### config.mk
export PLATFORM = asap7
export DESIGN_NAME = uart_reg_writer
export DESIGN_NICKNAME = d
export VERILOG_FILES = /design/src/rtl/uart_reg_writer_pkg.sv /design/src/rtl/uart_reg_writer_rx.sv /design/src/rtl/uart_reg_writer.sv
export SDC_FILE = /design/constraint.sdc
export NUM_CORES = 1
export LEC_CHECK = 0
export ABC_AREA = 1
export BUFFER_PORTS_ARGS = -buffer_cell BUFx2_ASAP7_75t_R
export CELL_PAD_IN_SITES_DETAIL_PLACEMENT = 1
export CELL_PAD_IN_SITES_GLOBAL_PLACEMENT = 1
export CORE_MARGIN = 1
export CORE_UTILIZATION = 55
export CORNER = BC
export DETAILED_ROUTE_END_ITERATION = 12
export PLACE_DENSITY = 0.92
export SYNTH_ARGS = -nofsm -noshare
export SYNTH_HDL_FRONTEND = slang
export SYNTH_SLANG_ARGS = --single-unit
### constraint.sdc
# times in ps, capacitances in fF
create_clock -name clk -period 730 [get_ports clk]
set_input_delay 73 -clock clk [delete_from_list [all_inputs] [get_ports clk]]
set_output_delay 73 -clock clk [all_outputs]
set_load 3 [all_outputs]
### src/rtl/uart_reg_writer_pkg.sv
// Shared types and constants for the UART register-write command path.
package uart_reg_writer_pkg;

    localparam int unsigned FRAME_LEN = 4;
    localparam logic [7:0]  SYNC_BYTE = 8'hA5;

    typedef enum logic [$clog2(FRAME_LEN)-1:0] {
        S_SYNC,
        S_ADDR,
        S_DATA,
        S_CHK
    } frame_state_t;

    typedef enum logic [1:0] {
        RX_IDLE,
        RX_START,
        RX_BITS,
        RX_STOP
    } rx_state_t;

    function automatic logic [7:0] frame_sum(input logic [7:0] a, input logic [7:0] d);
        return a + d;
    endfunction

endpackage

### src/rtl/uart_reg_writer_rx.sv
// 8N1 UART byte receiver: 2-FF synchronizer, mid-bit sampling, LSB-first shift register.
module uart_rx_byte
    import uart_reg_writer_pkg::*;
#(
    parameter int unsigned BIT_DIV = 868
) (
    input  logic       clk,
    input  logic       rst_n,
    input  logic       rx,
    output logic [7:0] rx_byte,
    output logic       byte_valid,
    output logic       frame_err
);

    localparam int unsigned CW = $clog2(BIT_DIV);
    localparam logic [CW-1:0] CNT_FULL = CW'(BIT_DIV - 1);
    localparam logic [CW-1:0] CNT_HALF = CW'(BIT_DIV / 2 - 1);

    rx_state_t     state, state_n;
    logic          rx_meta, rx_sync, rx_prev;
    logic [CW-1:0] cnt, cnt_n;
    logic [2:0]    bit_idx, bit_idx_n;
    logic          shift_en, done_ok, done_bad;

    always_ff @(posedge clk or negedge rst_n) begin
        if (!rst_n) begin
            rx_meta    <= 1'b1;
            rx_sync    <= 1'b1;
            rx_prev    <= 1'b1;
            state      <= RX_IDLE;
            cnt        <= '0;
            bit_idx    <= '0;
            rx_byte    <= '0;
            byte_valid <= 1'b0;
            frame_err  <= 1'b0;
        end else begin
            rx_meta    <= rx;
            rx_sync    <= rx_meta;
            rx_prev    <= rx_sync;
            state      <= state_n;
            cnt        <= cnt_n;
            bit_idx    <= bit_idx_n;
            byte_valid <= done_ok;
            frame_err  <= done_bad;
            if (shift_en) begin
                rx_byte <= {rx_sync, rx_byte[7:1]};
            end
        end
    end

    always_comb begin
        state_n   = state;
        cnt_n     = cnt + CW'(1);
        bit_idx_n = bit_idx;
        shift_en  = 1'b0;
        done_ok   = 1'b0;
        done_bad  = 1'b0;
        case (state)
            RX_IDLE: begin
                cnt_n = '0;
                if (rx_prev && !rx_sync) begin
                    state_n = RX_START;
                end
            end
            RX_START: begin
                if (cnt == CNT_HALF) begin
                    cnt_n     = '0;
                    bit_idx_n = '0;
                    // A start bit that reads high at mid-bit was a glitch: drop it silently.
                    state_n   = rx_sync ? RX_IDLE : RX_BITS;
                end
            end
            RX_BITS: begin
                if (cnt == CNT_FULL) begin
                    cnt_n     = '0;
                    shift_en  = 1'b1;
                    bit_idx_n = bit_idx + 3'd1;
                    if (bit_idx == 3'd7) begin
                        state_n = RX_STOP;
                    end
                end
            end
            RX_STOP: begin
                if (cnt == CNT_FULL) begin
                    cnt_n    = '0;
                    done_ok  = rx_sync;
                    done_bad = !rx_sync;
                    state_n  = RX_IDLE;
                end
            end
            default: begin
                state_n = RX_IDLE;
            end
        endcase
    end

endmodule

### src/rtl/uart_reg_writer.sv
// Frame decoder turning {SYNC, addr, data, chk} UART frames into one-cycle register write strobes.
module uart_reg_writer
    import uart_reg_writer_pkg::*;
#(
    parameter int unsigned CLK_MHZ     = 100,
    parameter int unsigned BAUD        = 115200,
    parameter int unsigned PAR_MAX_VAL = 255,
    parameter int unsigned ADDR_MAX    = 4,
    parameter int unsigned TIMEOUT_US  = 1000
) (
    input  logic                               clk,
    input  logic                               rst_n,
    input  logic                               rx,
    output logic [$clog2(PAR_MAX_VAL+1)-1:0]   data,
    output logic [$clog2(ADDR_MAX+1)-1:0]      addr,
    output logic                               en,
    output logic                               err,
    output logic                               busy
);

    localparam int unsigned BIT_DIV = CLK_MHZ * 1_000_000 / BAUD;
    localparam int unsigned TO_CYC  = TIMEOUT_US * CLK_MHZ;
    localparam int unsigned TO_W    = $clog2(TO_CYC + 1);
    localparam int unsigned DW      = $clog2(PAR_MAX_VAL + 1);
    localparam int unsigned AW      = $clog2(ADDR_MAX + 1);
    localparam logic [7:0]  ADDR_LIM = 8'(ADDR_MAX);
    localparam logic [7:0]  DATA_LIM = 8'(PAR_MAX_VAL);
    localparam logic [TO_W-1:0] TO_LAST = TO_W'(TO_CYC - 1);

    frame_state_t    state, state_n;
    logic [7:0]      rx_byte;
    logic            byte_valid, frame_err;
    logic [7:0]      addr_tmp, data_tmp;
    logic [TO_W-1:0] to_cnt;
    logic            timeout, chk_ok;
    logic            take_addr, take_data, commit, err_n;

    uart_rx_byte #(
        .BIT_DIV(BIT_DIV)
    ) u_rx (
        .clk       (clk),
        .rst_n     (rst_n),
        .rx        (rx),
        .rx_byte   (rx_byte),
        .byte_valid(byte_valid),
        .frame_err (frame_err)
    );

    assign busy    = (state != S_SYNC);
    assign timeout = busy && (to_cnt == TO_LAST);
    assign chk_ok  = (rx_byte == frame_sum(addr_tmp, data_tmp))
                  && (addr_tmp <= ADDR_LIM) && (data_tmp <= DATA_LIM);

    always_ff @(posedge clk or negedge rst_n) begin
        if (!rst_n) begin
            state    <= S_SYNC;
            addr_tmp <= '0;
            data_tmp <= '0;
            to_cnt   <= '0;
            addr     <= '0;
            data     <= '0;
            en       <= 1'b0;
            err      <= 1'b0;
        end else begin
            state <= state_n;
            en    <= commit;
            err   <= err_n;
            if (take_addr) begin
                addr_tmp <= rx_byte;
            end
            if (take_data) begin
                data_tmp <= rx_byte;
            end
            if (commit) begin
                addr <= addr_tmp[AW-1:0];
                data <= data_tmp[DW-1:0];
            end
            if (byte_valid || !busy) begin
                to_cnt <= '0;
            end else begin
                to_cnt <= to_cnt + TO_W'(1);
            end
        end
    end

    // byte_valid takes priority over a coincident timeout; a framing error yields one err pulse.
    always_comb begin
        state_n   = state;
        take_addr = 1'b0;
        take_data = 1'b0;
        commit    = 1'b0;
        err_n     = frame_err;
        if (byte_valid) begin
            case (state)
                S_SYNC: begin
                    if (rx_byte == SYNC_BYTE) begin
                        state_n = S_ADDR;
                    end
                end
                S_ADDR: begin
                    take_addr = 1'b1;
                    state_n   = S_DATA;
                end
                S_DATA: begin
                    take_data = 1'b1;
                    state_n   = S_CHK;
                end
                S_CHK: begin
                    commit  = chk_ok;
                    err_n   = !chk_ok;
                    state_n = S_SYNC;
                end
                default: begin
                    state_n = S_SYNC;
                end
            endcase
        end else if (frame_err || timeout) begin
            err_n   = 1'b1;
            state_n = S_SYNC;
        end
    end

endmodule

==> results.yml <==
outcome:
  outcome: "finished clean"
setup_path:
  criticalPathCategory: "reg -> reg"
  slowest_stage: "DFFASRHQNx1"
  rr_worst_depth: 13
  crit_buf_inv: 2
  r2r_end: "addr[0]"
  cp_data_arrival_time_ps: 373
  start_kind: "flop"
  path_cells: "INVx1, FAx1, INVx1, NOR2x1, NOR2x1, NAND2x1, NOR2x1, NAND2x2, NOR3x1, NAND2x1, NOR2x2, NAND3x1, NAND2x1"
  rrSetupSlack_ps: 400
  cp_top_family: "simple AND/OR/NAND/NOR gates"
  critPathMaxStageDelay_ps: 60
  crit_fanout: 11
  required_ps: 772
  path_depth: 13
  reg2reg_from: "addr_tmp[1]"
  end_kind: "flop"
floorplan:
  die_w_um: 13.23
  placementRows: 41
  core_um2: 123.7
  io_pins: 17
  fp.dieH_um: 13.23
  die-area_um2: 175.0
  start_util_pct: 56.05
power:
  ir_drop_v: 0.001273
  switchingPower_uw: 96.69
  power_frac_comb_pct: 17.5
  p_seq_share_pct: 38.9
  p_sw_share_pct: 36.43
  intPower_uw: 168.7
  power_density_nw_per_um2: 3478
  p_clk_share_pct: 43.6
  leakagePower_uw: 0.03758
global_route:
  track_usage_pct: 9.055
  grt_pass1_wl_um: 2071
  grt_max_degree: 40
  grt_pass1_vias: 4293
  grt_overflow_total: 0
route:
  drt_iter0_drc: 114
  viasPerCell: 6.299
  vias: 4220
  drtAntennaViolNets: 0
  firstDrtPassIters: 3
  avgRoutedWirePerCell_um: 1.834
  drc: 0
  wl_um: 1229
place:
  dp_hpwl_um: 971
  dp_slack_ps: 404.4
  numPortBuffers: 16
  post_dp_cell_area_um2: 74.43
  post-place-cells: 654
  gp_routability_congestion: 0.5195
worst_hold_path:
  worstHoldStart: "rx"
  whs_path_depth: 1
  min_to: "u_rx.rx_meta"
  worstHoldPathType: "in -> reg"
sta:
  setup_viol: 0
  worst_pin_slew_ps: 141.9
  post-route-period-util_pct: 45.22
  finalHoldViolations: 0
  slew_headroom_pct: 55.67
  grt_setup_unrepaired: "no"
  slew_viol_final: 0
  skew_ps: 3.537
  max_freq_ghz: 3.029
  finalSetupTns_ps: 0
  period_minus_slack_ps: 330.1
  setup_slack_ps: 399.9
logic_synthesis:
  synthArstFlopShare_pct: 100.0
  synth-seq-area-share_pct: 41.54
  synth_top_area_share_pct: 41.54
  synth_ff_type: "DFFASRHQNx1"
  synth_top_area_cell: "DFFASRHQNx1"
  synth_seq_cells: 76
  netlist_area_um2: 69.36
  ys_top_cells_by_area: "DFFASRHQNx1, NOR2x1, INVx1"
  yosysWarnings: 1
  synthCells: 494
  synth_cell_types: 36
  syn_area_per_cell_um2: 0.1404
run:
  cap_violations: 0
cells_and_area:
  num-fill-cells: 940
  area_growth_pct: 10.05
  regArea_um2: 28.81
  multi_input_area_um2: 34.47
  stdcell_count: 670
  fin_nets: 587
  insertedDiodeCount: 0
  postLayoutCellArea_um2: 76.33
  drive_gt1_share_pct: 19.05
clock_tree:
  clock_path_buffers: 2
  cts.sinks: 76
  htreeDepth: 3
  clock_latency_ps: 48
  postCtsSetupRepairBufs: 0
  cts_tree: "built"
  hold_buffers: 0
  cts_made_buffers: 9
  clkTransAtPathRegs_ps: 19
  ctsResizeCount: 0
  root_buffer: "BUFx4"
power groups by stage:
stage | clock, uW | sequential [uW] | combinational (uW)
floorplan | 0 | 105 | 38.8
global placement | 0 | 106 | 44.9
detailed placement | 0 | 106 | 46.3
CTS | 116 | 103 | 46.2
global route | 121 | 104 | 49.3
finish | 116 | 103 | 46.6
cell families after synthesis:
logic type,count (synthesis),synth area share [%]
other,1,0.06306
and+or+nand+nor,197,30.82
adders and majority gates,3,0.6727
DFF,76,41.54
xor gates and xnor gates,25,5.970
buffers and inverters,108,8.703
AOI/OAI and AO/OA,84,12.23
flip-flops by register name (all words and copies together) (netlist names), 3 cells and up:
name / flops
addr: 3
u_rx.bit_idx: 3
u_rx.rx_byte: 8
addr_tmp: 8
to_cnt: 17
data: 8
u_rx.cnt: 10
data_tmp: 8
placed cells by master, fill, tap and decap left out, types with 2 or more instances in the layout:
cell type,instances
AND2x2,15
AND3x1,22
AND4x1,10
AO21x1,44
AOI21x1,12
BUFx12,2
BUFx2,16
BUFx4,9
DFFASRHQNx1,76
INVx1,89
INVx2,5
INVx3,2
MAJx2,2
NAND2x1,40
NAND2x2,14
NAND3x1,4
NAND3x2,10
NOR2x1,63
NOR2x2,8
NOR3x1,3
OA21x2,6
OAI21x1,21
OR4x1,2
TIEHIx1,76
XNOR2x1,4
XNOR2x2,2
XOR2x1,5
XOR2x2,14
Yosys cell counts, types with 2 or more instances:
cell type	n
XNOR2x2	2
XOR2x2	14
NOR2x1	63
INVx2	5
INVx1	89
AO21x1	44
AND2x2	15
NAND2x2	14
AOI21x1	12
XOR2x1	5
BUFx2	7
NAND3x2	10
AND4x1	10
XNOR2x1	4
NOR2x2	8
DFFASRHQNx1	76
OAI21x1	21
AND3x1	22
NAND3x1	4
BUFx6f	4
MAJx2	2
OA21x2	6
NOR3x1	3
BUFx12f	2
OR4x1	2
NAND2x1	40
metal layers:
metal  track usage, %  routed length [um]  share of wire (%)  vias up
M7                  0                   0                  0        -
M1                  -                   -                  -     1614
M6                  0                   0                  0        0
M3              21.83                 738                 60      157
M4              1.642                  62                5.0       24
M5              2.005                  17                1.4        0
M2              18.20                 410                 33     2425
cell type report:
cell class | count | area share, %
clock buffers | 12 | 2.044
clock inverters | 4 | 0.4394
inverters | 94 | 5.482
multi-input cells | 309 | 45.16
flip-flops and latches | 76 | 37.75
well taps | 82 | 3.133
tie cells | 76 | 4.355
repair buffers | 17 | 1.643
worst max-delay path by stage:
stage / start / endpoint / slack [ps]
global route: data_tmp[1] / addr[0] / 385
finish: addr_tmp[1] / addr[0] / 400
global placement: addr_tmp[1] / data[7] / 425
CTS: addr_tmp[1] / addr[0] / 399
detailed placement: addr_tmp[1] / addr[0] / 404
floorplan: addr_tmp[1] / addr[1] / 446
through the flow:
| step | util (%) | hold slack [ps] | total power [uW] |
|---|---|---|---|
| floorplan | - | 30.83 | 144.0 |
| global placement | 60.15 | 30.96 | 150.6 |
| detailed placement | 60.15 | 31.32 | 152.1 |
| CTS | 61.68 | 22.05 | 265.7 |
| global route | 61.68 | 20.36 | 274.0 |
| finish | 61.68 | 22.64 | 265.4 |
Note: power is estimated with default switching activity, not from simulation.
